===== src/rtl/ram_arbiter.sv =====
// ram_arbiter: two-requester round-robin arbiter and sequencer in front of
// the single DATA_RAM access unit. Requester 0 is the load/store stage,
// requester 1 the debug/DMA port. One transaction is in flight at a time:
// capture operands (ack), pulse ram_start, wait for ram_done, return res.
//
// Ports
//   clk, rst                  clock (rising edge), async active-low reset
//   reqN, op1_N, op2_N, imm_N,
//   part_N, mode1_N, mode2_N  requester N request (level) and operands
//   ackN                      one-cycle pulse: requester N operands captured
//   doneN, resN               one-cycle pulse: resN valid (resN holds after)
//   ram_start, ram_op1/op2/imm,
//   ram_part/mode1/mode2      command and operands toward DATA_RAM
//   ram_done, ram_res         completion and result from DATA_RAM
//   busy                      high whenever the sequencer is not idle
//   err                       watchdog timeout pulse
//
// Optional feature: define RAM_WDOG_EN to enable a WAIT-state watchdog of
// TIMEOUT_CYC cycles. On expiry err pulses, res<owner> becomes all-ones and
// done<owner> still pulses. Without the macro WAIT waits forever, err = 0.
module ram_arbiter #(
  parameter int DW          = 32,
  parameter int TIMEOUT_CYC = 64
) (
  input  logic          clk,
  input  logic          rst,
  input  logic          req0,
  input  logic [DW-1:0] op1_0,
  input  logic [DW-1:0] op2_0,
  input  logic [DW-1:0] imm_0,
  input  logic [1:0]    part_0,
  input  logic [1:0]    mode1_0,
  input  logic [2:0]    mode2_0,
  output logic          ack0,
  output logic          done0,
  output logic [DW-1:0] res0,
  input  logic          req1,
  input  logic [DW-1:0] op1_1,
  input  logic [DW-1:0] op2_1,
  input  logic [DW-1:0] imm_1,
  input  logic [1:0]    part_1,
  input  logic [1:0]    mode1_1,
  input  logic [2:0]    mode2_1,
  output logic          ack1,
  output logic          done1,
  output logic [DW-1:0] res1,
  output logic          ram_start,
  output logic [DW-1:0] ram_op1,
  output logic [DW-1:0] ram_op2,
  output logic [DW-1:0] ram_imm,
  output logic [1:0]    ram_part,
  output logic [1:0]    ram_mode1,
  output logic [2:0]    ram_mode2,
  input  logic          ram_done,
  input  logic [DW-1:0] ram_res,
  output logic          busy,
  output logic          err
);

  typedef enum logic [1:0] {S_IDLE, S_ISSUE, S_WAIT, S_RESP} state_e;

  state_e        state_q, state_d;
  logic          last_grant_q, last_grant_d;
  logic          owner_q, owner_d;
  logic [DW-1:0] op1_q, op1_d, op2_q, op2_d, imm_q, imm_d;
  logic [1:0]    part_q, part_d, mode1_q, mode1_d;
  logic [2:0]    mode2_q, mode2_d;
  logic          ack0_q, ack0_d, ack1_q, ack1_d, start_q, start_d;
  logic          done0_q, done0_d, done1_q, done1_d, err_q, err_d;
  logic [DW-1:0] res0_q, res0_d, res1_q, res1_d;
  logic          any_req, winner, timeout;

  // Round robin: the requester that did not win last time has priority.
  assign any_req = req0 | req1;
  assign winner  = last_grant_q ? ~req0 : req1;

`ifdef RAM_WDOG_EN
  localparam int CW = $clog2(TIMEOUT_CYC + 1);
  logic [CW-1:0] wdog_q, wdog_d;

  // Cleared while in ISSUE so it reads 0 in the first WAIT cycle.
  always_comb begin
    wdog_d = wdog_q;
    if (state_q == S_ISSUE)     wdog_d = '0;
    else if (state_q == S_WAIT) wdog_d = wdog_q + CW'(1);
  end

  always_ff @(posedge clk or negedge rst) begin
    if (!rst) wdog_q <= '0;
    else      wdog_q <= wdog_d;
  end

  // Fires in the TIMEOUT_CYC-th WAIT cycle; a real ram_done has priority.
  assign timeout = (state_q == S_WAIT) && (wdog_q == CW'(TIMEOUT_CYC - 1));
`else
  assign timeout = 1'b0;
`endif

  // State register
  // NOTE: sequential state uses non-blocking (<=) so every flop samples
  // pre-edge values regardless of process evaluation order.
  always_ff @(posedge clk or negedge rst) begin
    if (!rst) state_q <= S_IDLE;
    else      state_q <= state_d;
  end

  // Next-state logic
  always_comb begin
    state_d = state_q;
    unique case (state_q)
      S_IDLE:  if (any_req) state_d = S_ISSUE;
      S_ISSUE: state_d = S_WAIT;
      S_WAIT:  if (ram_done || timeout) state_d = S_RESP;
      S_RESP:  state_d = S_IDLE;
      default: state_d = S_IDLE;
    endcase
  end

  // Output / datapath next values
  // NOTE: every signal gets a default first so no path leaves it unassigned,
  // which would otherwise infer a latch.
  always_comb begin
    last_grant_d = last_grant_q;
    owner_d      = owner_q;
    op1_d        = op1_q;
    op2_d        = op2_q;
    imm_d        = imm_q;
    part_d       = part_q;
    mode1_d      = mode1_q;
    mode2_d      = mode2_q;
    res0_d       = res0_q;
    res1_d       = res1_q;
    ack0_d       = 1'b0;
    ack1_d       = 1'b0;
    start_d      = 1'b0;
    done0_d      = 1'b0;
    done1_d      = 1'b0;
    err_d        = 1'b0;
    unique case (state_q)
      S_IDLE: begin
        if (any_req) begin
          owner_d      = winner;
          last_grant_d = winner;
          ack0_d       = ~winner;
          ack1_d       = winner;
          op1_d        = winner ? op1_1   : op1_0;
          op2_d        = winner ? op2_1   : op2_0;
          imm_d        = winner ? imm_1   : imm_0;
          part_d       = winner ? part_1  : part_0;
          mode1_d      = winner ? mode1_1 : mode1_0;
          mode2_d      = winner ? mode2_1 : mode2_0;
        end
      end
      S_ISSUE: start_d = 1'b1;
      S_WAIT: begin
        if (ram_done || timeout) begin
          if (owner_q) res1_d = ram_done ? ram_res : '1;
          else         res0_d = ram_done ? ram_res : '1;
          done0_d = ~owner_q;
          done1_d = owner_q;
          err_d   = ~ram_done;
        end
      end
      default: ;
    endcase
  end

  // NOTE: all datapath registers, including operands and results, are reset
  // so every output reads 0 after reset rather than stale data.
  always_ff @(posedge clk or negedge rst) begin
    if (!rst) begin
      last_grant_q <= 1'b1;
      owner_q      <= 1'b0;
      op1_q        <= '0;
      op2_q        <= '0;
      imm_q        <= '0;
      part_q       <= '0;
      mode1_q      <= '0;
      mode2_q      <= '0;
      res0_q       <= '0;
      res1_q       <= '0;
      ack0_q       <= 1'b0;
      ack1_q       <= 1'b0;
      start_q      <= 1'b0;
      done0_q      <= 1'b0;
      done1_q      <= 1'b0;
      err_q        <= 1'b0;
    end else begin
      last_grant_q <= last_grant_d;
      owner_q      <= owner_d;
      op1_q        <= op1_d;
      op2_q        <= op2_d;
      imm_q        <= imm_d;
      part_q       <= part_d;
      mode1_q      <= mode1_d;
      mode2_q      <= mode2_d;
      res0_q       <= res0_d;
      res1_q       <= res1_d;
      ack0_q       <= ack0_d;
      ack1_q       <= ack1_d;
      start_q      <= start_d;
      done0_q      <= done0_d;
      done1_q      <= done1_d;
      err_q        <= err_d;
    end
  end

  assign busy      = (state_q != S_IDLE);
  assign ack0      = ack0_q;
  assign ack1      = ack1_q;
  assign done0     = done0_q;
  assign done1     = done1_q;
  assign res0      = res0_q;
  assign res1      = res1_q;
  assign err       = err_q;
  assign ram_start = start_q;
  assign ram_op1   = op1_q;
  assign ram_op2   = op2_q;
  assign ram_imm   = imm_q;
  assign ram_part  = part_q;
  assign ram_mode1 = mode1_q;
  assign ram_mode2 = mode2_q;

endmodule


===== config.mk =====
export PLATFORM = asap7
export DESIGN_NAME = ram_arbiter
export DESIGN_NICKNAME = d
export VERILOG_FILES = /design/src/rtl/ram_arbiter.sv
export SDC_FILE = /design/constraint.sdc
export NUM_CORES = 1
export LEC_CHECK = 0
export BUFFER_PORTS_ARGS = -buffer_cell BUFx4_ASAP7_75t_R
export CORE_MARGIN = 1
export CORE_UTILIZATION = 53
export CORNER = BC
export CTS_CLUSTER_DIAMETER = 5
export DETAILED_ROUTE_END_ITERATION = 8
export PLACE_DENSITY = 0.88
export SETUP_SLACK_MARGIN = 5.0
export SYNTH_ARGS = -nofsm -noshare
export SYNTH_HDL_FRONTEND = slang
export SYNTH_SLANG_ARGS = --single-unit

===== constraint.sdc =====
# times in ps, capacitances in fF
create_clock -name clk -period 460 [get_ports clk]
set_input_delay 46 -clock clk [delete_from_list [all_inputs] [get_ports clk]]
set_output_delay 46 -clock clk [all_outputs]
set_load 5 [all_outputs]

# After elaboration in Yosys (flattened, before gate mapping)
# Cells that the tools add are included.
[totals] ff_bits=177 latch_bits=0 ram_bits=0 romBits=0 in_bits=243 wordCells=54 memories=0
[classes] addsub=0 n_mul=0 n_div=0 n_lt_le_gt_ge=0 eq_ne=5 n_shift=0 muxes=21 bitwise=5 n_reduce_logical=6
[op_table] op="$mux W32" count=3
[op_table] op="$mux W1" count=12
[op_table] op="$mux W2" count=4
[op_table] op="$pmux W2 S4" count=1
[op_table] op="$reduce_and A3 Y1" count=2
[op_table] op="$eq A2 B2 Y1 const B" count=2
[op_table] op="$ne A2 B2 Y1 const B" count=2
[op_table] op="$not A1 Y1" count=4
[op_table] op="$reduce_and A2 Y1" count=2
[op_table] op="$mux W3" count=1
[op_table] op="$eq A2 B1 Y1 const B" count=1
[op_table] op="$logic_not A2 Y1" count=1
[op_table] op="$reduce_bool A2 Y1" count=1
[op_table] op="$or A1 B1 Y1" count=1

# Longest topological paths before layout
# Gate-level depths: netlist of the first run.
[logic_depth] ltp_word=5 ltp_mapped=6

# Worst setup path after synthesis of the first run
# OpenSTA, ideal clock, no wires.
[synth_path] path_kind="reg2reg" startpoint="register state_q[1]" endpoint="register op2_q[21], in the netlist ram_op2[21]" setup_ps=14.9 arrival_ps=167.1 slack_ps=278.0 stages_incl_launch_ff=7 n_path_buf=3 path_cell_list="DFFASRHQNx1 > OA211x2 > BUFx3 > BUFx6f > BUFx3 > NOR2x1 > AO221x1"
[synth_between] elab_chain_cells=2
[synth_lines] item="from (decl)" line_no="62" rtl="state_e state_q, state_d;"
[synth_lines] item="from (signal assigned)" line_no="104" rtl="else state_q <= state_d;"
[synth_lines] item="$logic_not A2 Y1" line_no="139" rtl="unique case (state_q)"
[synth_lines] item="$reduce_and A2 Y1 (no line)"
[synth_lines] item="to (signal assigned)" line_no="192" rtl="op2_q <= op2_d;"
[synth_lines] item="to (decl)" line_no="65" rtl="logic [DW-1:0] op1_q, op1_d, op2_q, op2_d, imm_q, imm_d;"
# No other way between the ends.
# A chain may end at the register's enable or synchronous reset.

# Worst setup path in the final report of the first run
[layout_path] startpoint="register state_q[1]" endpoint="register op2_q[23], in the netlist ram_op2[23]"
# The elaborated chain is that of the path after synthesis.

==> results.yml, run 1 <==
status:
  status: "finished, violations left"
  violations: "max-slew violations"
clock_tree:
  clock_latency_ps: 63
  htree_levels: 4
  cts_setup_buffers: 0
  numCtsBuffers: 17
  cts_resized: 0
  root_buffer: "BUFx4"
  cts_buffer_depth: 2
  cts_sinks: 176
  cts_tree: "built"
  clk_pin_slew_ps: 17
worst_setup_path:
  end_kind: "register"
  worst-path-max-fanout: 104
  reg2reg_depth: 4
  crit_required_ps: 509
  critPathArrivalTime_ps: 355
  r2r_slack_ps: 153
  path_class: "reg -> reg"
  cp-start-kind: "register"
synth:
  synth-seq-area-share_pct: 56.69
  yosysTopAreaCell: "DFFASRHQNx1"
  ys_seq_elements: 176
  synth_top_area_share_pct: 56.69
  synth_cells: 767
  ys_warn_count: 1
  synth_area_leaders: "DFFASRHQNx1 57%, AO221x1 13%, NOR2x1 7.7%, INVx1 6.7%, AND4x1 5.6%"
  syn_area_per_cell_um2: 0.1534
  synthDistinctLibCells: 22
  syn_area_um2: 117.7
sta:
  fin_crit_sh_pct: 66.71
  finalMaxSlewViolations: 96
  holdWs_ps: 1.791
  fin_skew_ps: 4.176
  worst_pin_slew_ps: 354.9
  max_freq_ghz: 3.259
  period_needed_ps: 306.9
  maxSlewHeadroom_pct: -10.90
  rsz0062_at_grt: "false"
  tns_ps: 0
  setup_violations: 0
  hold_violations: 0
detailed_routing:
  drt_iter0_markers: 453
  num_vias: 10910
  final_antenna_net_count: 0
  wirelength_um: 4000
  avgViaCountPerCell: 7.047
  first_pass_iters: 4
  routed-wl-m3_um: 1893
  drt-wirelength-per-cell_um: 2.584
  drt-m2-wl_um: 985
  top_layer: "M5"
  drc: 0
  m4_length_um: 798
worst_hold_path:
  timing.hold.worst_path_depth: 2
  hold_class: "in -> reg"
die:
  fp-row-count: 54
  die_w_um: 16.90
  dieArea_um2: 285.6
  io_pins: 417
  die_h_um: 16.90
  start_util_pct: 54.36
  fp.coreArea_um2: 216.5
layout:
  drive_gt1_share_pct: 39.44
  layout_commonest_cell: "BUFx4"
  mostFrequentLayoutCells: "416 x BUFx4, 179 x INVx1, 176 x DFFASRHQNx1, 176 x TIEHIx1, 105 x BUFx2"
  diodes: 0
  final_net_count: 1670
  area_growth_pct: 53.47
pwr:
  p_per_area_nw_per_um2: 20230
  peakVddDrop_mv: 9.497
  leakage_uw: 0.08220
placement:
  place.gp.congestion: 0.5903
  dp_hpwl_um: 2701
  port-buffer-count: 415
job:
  maxCapViolCount: 0
grt:
  grt_pass1_vias: 9536
  grt_max_degree: 120
  grt_use_total_pct: 15.33
  grt_pass1_wl_um: 5419
  overflow: 0
[metrics by stage]
step / setup WS (ps) / total power [uW] / std cells / instance area, um^2 / util (%)
5_1_grt: 157.0 / 3732 / 1548 / 180.6 / 83.42
3_5_place_dp: 202.6 / 3072 / 1411 / 166.3 / 76.79
4_1_cts: 200.7 / 3579 / 1464 / 174.5 / 80.59
2_1_floorplan: 278.0 / 2431 / 942 / 125.3 / -
6_report: 153.1 / 3653 / 1548 / 180.6 / 83.42
3_3_place_gp: 202.6 / 3050 / 1411 / 166.3 / 76.79
[Yosys cell counts, drive strengths merged]
| cell type | number |
|---|---|
| AND2 | 3 |
| AND4 | 64 |
| AO21 | 65 |
| AO221 | 103 |
| AOI21 | 2 |
| AOI211 | 1 |
| BUF | 62 |
| DFFASRHQN | 176 |
| INV | 181 |
| NOR2 | 103 |
| OA211 | 2 |
| OR4 | 2 |
| TIEHI | 1 |
| TIELO | 1 |
| XOR2 | 1 |
[critical path: stages (launching register included)]
cell and delay (ps):
DFFASRHQNx1 58, AND2x4 19, OA211x2 68, AO221x1 49
BUFx2 14
[area by class of cell]
class	count	area (um^2)
clock buffer	17	3.368
sequential	176	66.72
tie	177	7.742
clock inverter	15	3.339
timing repair buffer	528	50.77
tap	108	3.149
fill	857	35.90
inverter	181	7.961
multi-input combinational	346	37.57
[routing by layer]
| metal | track usage (%) | vias to the layer above |
|---|---|---|
| M1 | - | 3724 |
| M2 | 29.98 | 5543 |
| M3 | 28.86 | 1345 |
| M4 | 10.42 | 296 |
| M5 | 7.188 | 0 |
| M6 | 0 | 0 |
| M7 | 0 | - |
[sequential cells by signal, indices dropped and copies added, names as in the netlist]
register and cells:
res1 32, ram_op2 32, ram_imm 32, owner_q 1
ram_start 1, ram_mode2 3, res0 32, done1 1
done0 1, ack0 1, ram_op1 32, ram_mode1 2
ram_part 2, state_q 2, last_grant_q 1, ack1 1
[repair_timing]
action                                  in CTS  in global routing
hold buffers                                21                 84
hold endpoints to repair                    21                 72
endpoints found under the setup margin       0                  0
[logic make-up (layout without fill, tap and decap cells)]
kind of cell    count (synthesis)  after routing  synth area share, %
other cells                     2            177              0.07433
flops                         176            176                56.69
compound gates                173            173                18.14
simple gates                  172            172                13.65
xor+xnor                        1              1               0.1363
buf+inv                       243            741                11.31
[final timing paths]
check | startpoint | endpoint
max reg2reg | state_q[1]$_DFFE_PN0P_ | ram_op2[23]$_DFFE_PN0P_
max | state_q[1]$_DFFE_PN0P_ | ram_op2[23]$_DFFE_PN0P_
min in group asynchronous | rst | ram_op1[1]$_DFFE_PN0P_
min | op1_1[19] | ram_op1[19]$_DFFE_PN0P_
min reg2reg | last_grant_q$_DFFE_PN1P_ | last_grant_q$_DFFE_PN1P_
max in group asynchronous | rst | res0[28]$_DFFE_PN0P_
[power by group]
group | leakage, uW | switching (uW) | total, uW | internal (uW)
sequential | 0.0200 | 177 | 1140 | 959
clock | 0.00474 | 272 | 509 | 237
combinational | 0.0575 | 1100 | 2010 | 905
total | 0.0822 | 1550 | 3650 | 2100
Power figures use the tool's default switching activity.
==> run 2, diff against run 1 <==
--- a/config.mk
+++ b/config.mk
@@ -7,11 +7,11 @@
 export LEC_CHECK = 0
 export BUFFER_PORTS_ARGS = -buffer_cell BUFx4_ASAP7_75t_R
 export CORE_MARGIN = 1
-export CORE_UTILIZATION = 53
+export CORE_UTILIZATION = 49
 export CORNER = BC
 export CTS_CLUSTER_DIAMETER = 5
 export DETAILED_ROUTE_END_ITERATION = 8
-export PLACE_DENSITY = 0.88
+export PLACE_DENSITY = 0.82
 export SETUP_SLACK_MARGIN = 5.0
 export SYNTH_ARGS = -nofsm -noshare
 export SYNTH_HDL_FRONTEND = slang
==> constraint.sdc (replaced) <==
# times in ps, capacitances in fF
create_clock -name clk -period 310 [get_ports clk]
set_input_delay 31 -clock clk [delete_from_list [all_inputs] [get_ports clk]]
set_output_delay 31 -clock clk [all_outputs]
set_load 5 [all_outputs]
==> results.yml, run 2 (same netlist as run 1, synthesis figures left out) <==
worst_setup_path:
  critPathArrivalTime_ps: 291
  cp-startpoint: "state_q[1]$_DFFE_PN0P_"
  r2r-start: "state_q[1]$_DFFE_PN0P_"
  r2r_slack_ps: 67
  cp-start-kind: "register"
  path_depth: 5
  endpoint: "ram_imm[21]$_DFFE_PN0P_"
  r2r_end: "ram_imm[21]$_DFFE_PN0P_"
  worst-path-max-fanout: 33
  crit_family: "compound AO/OA/AOI/OAI gates"
  reg2reg_depth: 5
  end_kind: "register"
  crit_chain: "OA211x2 > BUFx3 > NOR2x1 > AO221x1 > BUFx2"
  worst-path-buf-inv: 2
  path_class: "reg -> reg"
  crit_required_ps: 358
  crit_slowest_cell: "DFFASRHQNx1"
  slowest_delay_ps: 59
sta:
  maxSlewHeadroom_pct: 42.74
  max_freq_ghz: 4.122
  worst_pin_slew_ps: 183.2
  setup_violations: 0
  rsz0062_at_grt: "false"
  hold_violations: 0
  setup_ws_ps: 67.39
  fin_crit_sh_pct: 78.26
  holdWs_ps: 0.5918
  fin_skew_ps: 4.016
  period_needed_ps: 242.6
  finalMaxSlewViolations: 0
  tns_ps: 0
clock_tree:
  clock_latency_ps: 63
  clk_pin_slew_ps: 20
  cts_sinks: 176
  numCtsBuffers: 17
  root_buffer: "BUFx4"
  cts_buffer_depth: 2
  cts_resized: 0
  cts_tree: "built"
  htree_levels: 4
die:
  start_util_pct: 49.52
  die_w_um: 17.50
  dieArea_um2: 306.1
  die_h_um: 17.50
  io_pins: 417
  fp.coreArea_um2: 237.7
  fp-row-count: 57
detailed_routing:
  drt-wirelength-per-cell_um: 2.558
  drt-m2-wl_um: 1175
  first_pass_iters: 5
  drc: 0
  m4_length_um: 924
  wirelength_um: 4756
  avgViaCountPerCell: 6.835
  drt_iter0_markers: 529
  routed-wl-m3_um: 2335
  num_vias: 12710
  final_antenna_net_count: 0
placement:
  place_area_um2: 167.4
  place.gp.congestion: 0.5942
  dpl_worst_slack_ps: 92.72
  dp.cells: 1425
  dp_hpwl_um: 2739
  port-buffer-count: 415
layout:
  nFillCells: 857
  area_growth_pct: 73.33
  mostFrequentLayoutCells: "416 x BUFx4, 402 x BUFx2, 179 x INVx1"
  post-route-cell-area_um2: 204.0
  final_net_count: 1975
  diodes: 0
  layout_commonest_cell: "BUFx4"
  drive_gt1_share_pct: 50.03
  layout.cells.non_filler: 1859
pwr:
  peakVddDrop_mv: 12.03
  leakage_uw: 0.09610
  p_per_area_nw_per_um2: 28890
grt:
  overflow: 0
  grt_use_total_pct: 16.32
  grt_pass1_wl_um: 6235
  grt_max_degree: 69
  grt_pass1_vias: 11270
status:
  status: "finished, final reports clean"
job:
  maxCapViolCount: 0
worst_hold_path:
  hold_class: "in -> async"
## run 2: cell count changes in the layout (fill, tap and decap cells not counted), sizes merged
cell / before / now
BUF: 545 / 850
INV: 188 / 186
CKINVDC: 8 / 10
## run 2: worst min path at each step
stage,slack [ps],cells after the start,start,to
after floorplan,5,0,rst,last_grant_q$_DFFE_PN1P_
after global placement,43,1,last_grant_q$_DFFE_PN1P_,last_grant_q$_DFFE_PN1P_
after detailed placement,45,1,last_grant_q$_DFFE_PN1P_,last_grant_q$_DFFE_PN1P_
after CTS,-8,3,ram_res[16],res1[16]$_DFFE_PN0P_
after global routing,-0.9,3,imm_1[27],ram_imm[27]$_DFFE_PN0P_
final,0.6,3,rst,ram_op2[8]$_DFFE_PN0P_
## run 2: timing repair
action	in CTS	in global routing
setup buffers	0	0
hold endpoints to repair	215	140
hold buffers	292	110
## run 2: metrics by stage
step,power (uW),util [%]
6_report,5894,85.82
5_1_grt,6010,85.82
4_1_cts,5724,82.45
3_5_place_dp,4573,70.44
3_3_place_gp,4547,70.44
2_1_floorplan,3607,-
## run 2: cell type report
type / count / area, um^2 / share of cell area (%)
inverters: 181 / 7.961 / 3.903
clock buffers: 17 / 3.368 / 1.651
well taps: 114 / 3.324 / 1.630
tie cells: 177 / 7.742 / 3.795
clock inverters: 15 / 3.893 / 1.908
multi-input cells: 346 / 37.57 / 18.42
repair buffers: 833 / 73.41 / 35.99
flip-flops and latches: 176 / 66.72 / 32.71
## run 2: layer usage
layer  global-route usage [%]  vias to the layer above
M4                      9.636                      290
M7                          0                        -
M6                          0                        0
M1                          -                     4334
M3                      32.64                     1624
M5                      5.829                        4
M2                      32.61                     6454
## run 2: tightest hold or removal path, cell delays in order
cell   delay (ps)
BUFx2          10
BUFx2          11
BUFx4          34
## run 2: power breakdown
group          switching, uW  internal [uW]
registers                279           1420
clock network            411            355
logic                   1800           1620
==> run 3, diff against run 2 <==
--- a/config.mk
+++ b/config.mk
@@ -5,13 +5,14 @@
 export SDC_FILE = /design/constraint.sdc
 export NUM_CORES = 1
 export LEC_CHECK = 0
+export ABC_AREA = 1
 export BUFFER_PORTS_ARGS = -buffer_cell BUFx4_ASAP7_75t_R
 export CORE_MARGIN = 1
-export CORE_UTILIZATION = 49
+export CORE_UTILIZATION = 54
 export CORNER = BC
 export CTS_CLUSTER_DIAMETER = 5
 export DETAILED_ROUTE_END_ITERATION = 8
-export PLACE_DENSITY = 0.82
+export PLACE_DENSITY = 0.83
 export SETUP_SLACK_MARGIN = 5.0
 export SYNTH_ARGS = -nofsm -noshare
 export SYNTH_HDL_FRONTEND = slang
==> constraint.sdc (replaced) <==
# times in ps, capacitances in fF
create_clock -name clk -period 230 [get_ports clk]
set_input_delay 23 -clock clk [delete_from_list [all_inputs] [get_ports clk]]
set_output_delay 23 -clock clk [all_outputs]
set_load 5 [all_outputs]
==> results.yml, run 3 <==
placement:
  place.gp.congestion: 0.5806
  place_area_um2: 228.6
  port-buffer-count: 415
  dp_hpwl_um: 3413
sta:
  rsz0062_at_grt: "true"
  period_needed_ps: 244.5
  tns_ps: -96.63
  hold_violations: 0
  setup_ws_ps: -14.46
  maxSlewHeadroom_pct: 50.40
  max_freq_ghz: 4.091
  setup_violations: 16
  worst_pin_slew_ps: 158.7
  finalMaxSlewViolations: 0
  fin_skew_ps: 5.689
  fin_crit_sh_pct: 106.3
worst_setup_path:
  cp_common_cell: "BUFx3"
  path_class: "reg -> reg"
  crit_required_ps: 279
  end_kind: "register"
  slowest_delay_ps: 60
  worst-path-max-fanout: 49
  crit_slowest_cell: "DFFASRHQNx1"
  crit_chain: "NAND2x2 > BUFx24 > AOI21x1 > OAI21x1 > BUFx3 > NAND2x1 > BUFx3"
  critPathArrivalTime_ps: 294
  cp-start-kind: "register"
status:
  violations: "negative setup slack"
  status: "finished, violations left"
die:
  dieArea_um2: 403.7
  die_w_um: 20.09
  fp-row-count: 66
  start_util_pct: 55.00
  io_pins: 417
  die_h_um: 20.09
  fp.coreArea_um2: 321.4
pwr:
  leakage_uw: 0.1439
  p_per_area_nw_per_um2: 36390
  power.total_uw: 9702
  peakVddDrop_mv: 10.70
layout:
  diodes: 0
  area_growth_pct: 50.81
  seqCellArea_um2: 66.72
  nFillCells: 1188
  post-route-cell-area_um2: 266.6
  drive_gt1_share_pct: 43.78
  layout_commonest_cell: "BUFx4"
  final_net_count: 2656
  multi_input_area_um2: 82.71
  mostFrequentLayoutCells: "416 x BUFx4, 415 x INVx1, 411 x BUFx2"
synth:
  synthAdderAreaFrac_pct: 0
  async_reset_ff_share_pct: 100.0
  synth_xor_xnor_area_share_pct: 0
  ys_seq_elements: 176
  yosysTopAreaCell: "DFFASRHQNx1"
  synthSimpleGateAreaFrac_pct: 21.84
  syn_area_per_cell_um2: 0.1241
  synth_area_leaders: "DFFASRHQNx1 38%, AOI21x1 18%, INVx1 10%, NAND2x2 10%, OAI21x1 6.8%"
  ys_warn_count: 1
  synth_cells: 1425
  synth_comb_area_leader: "compound AO/OA/AOI/OAI gates"
  yosysMostFrequentCell: "INVx1"
  synth_ff_type: "DFFASRHQNx1"
  synthTopCellsByCount: "416 x INVx1, 270 x AOI21x1, 176 x DFFASRHQNx1"
  synthDistinctLibCells: 22
  synth_compound_area_share_pct: 24.78
  synth-seq-area-share_pct: 37.74
  synth_top_area_share_pct: 37.74
  syn_area_um2: 176.8
detailed_routing:
  num_vias: 16510
  drc: 0
  wirelength_um: 5283
  top_layer: "M5"
  drt-m2-wl_um: 1468
  first_pass_iters: 4
  drt-wirelength-per-cell_um: 2.065
  m4_length_um: 775
  avgViaCountPerCell: 6.455
  final_antenna_net_count: 0
  routed-wl-m3_um: 2714
  drt_iter0_markers: 292
grt:
  grt_pass1_wl_um: 8378
  grt_pass1_vias: 16230
  overflow: 0
  grt_use_total_pct: 16.08
  grt_max_degree: 68
job:
  maxCapViolCount: 0
clock_tree:
  cts_tree: "built"
  cts_buffer_depth: 2
  htree_levels: 4
  clk_pin_slew_ps: 18
  cts_sinks: 176
  clock_latency_ps: 66
  numCtsBuffers: 17
  root_buffer: "BUFx4"
worst_hold_path:
  hold_class: "in -> reg"
-- run 3: kinds of logic after synthesis --
logic type	after synthesis
buffers and inverters	521
AOI/OAI and AO/OA	376
and+or+nand+nor	350
DFF	176
other	2
-- run 3: what timing repair did --
action / 4_1_cts / 5_1_grt
hold endpoints to repair: 204 / 2
setup buffers: 0 / 6
hold buffers: 420 / 2
resized for setup: 0 / 18
setup endpoints to repair: 0 / 32
-- run 3: area by class of cell --
class / instances / share of cell area (%)
repair buffers: 897 / 30.30
clock inverters: 12 / 0.9680
inverters: 418 / 6.891
well taps: 132 / 1.444
flip-flops and latches: 176 / 25.02
tie cells: 177 / 2.904
multi-input cells: 726 / 31.02
clock buffers: 20 / 1.444
-- run 3: worst paths after layout --
path | from | to | cells after the start | slack, ps
hold reg to reg | res0[0]$_DFFE_PN0P_ | res0[0]$_DFFE_PN0P_ | 3 | 48
setup / recovery | last_grant_q$_DFFE_PN1P_ | ram_op2[28]$_DFFE_PN0P_ | 7 | -14
hold / removal | op2_1[6] | ram_op2[6]$_DFFE_PN0P_ | 6 | 2
max in group asynchronous | rst | last_grant_q$_DFFE_PN1P_ | 5 | 152
setup reg to reg | last_grant_q$_DFFE_PN1P_ | ram_op2[28]$_DFFE_PN0P_ | 7 | -14
min in group asynchronous | rst | ram_part[0]$_DFFE_PN0P_ | 5 | 12
-- run 3: per-layer routing --
layer  vias up  track usage, %
M7           -               0
M6           0               0
M5           0           5.840
M4         318           5.896
M3        1557           34.28
M2        8569           32.56
M1        6069               -
-- run 3: worst max-delay path, delay by kind of cell (launching register included) --
| kind | cells | cell delay, ps |
|---|---|---|
| flops | 1 | 60 |
| simple gates | 2 | 22 |
| compound gates | 2 | 40 |
| buf+inv | 3 | 54 |
-- run 3: power by group --
group          switching [uW]  total, uW  internal (uW)  leakage [uW]
combinational            3880       6560           2680         0.119
clock                     515       1030            511       0.00474
sequential                186       2120           1930        0.0204
total                    4580       9700           5120         0.144
-- run 3: stage by stage --
step,utilization [%],worst slack (ps),cells,hold slack (ps)
after floorplan,-,44.39,1600,-2.792
after global placement,71.12,42.26,2098,36.21
after detailed placement,71.12,39.60,2098,36.25
after CTS,82.64,10.60,2550,0.07590
after global routing,82.95,0.3865,2558,0.1261
final,82.95,-14.46,2558,1.687
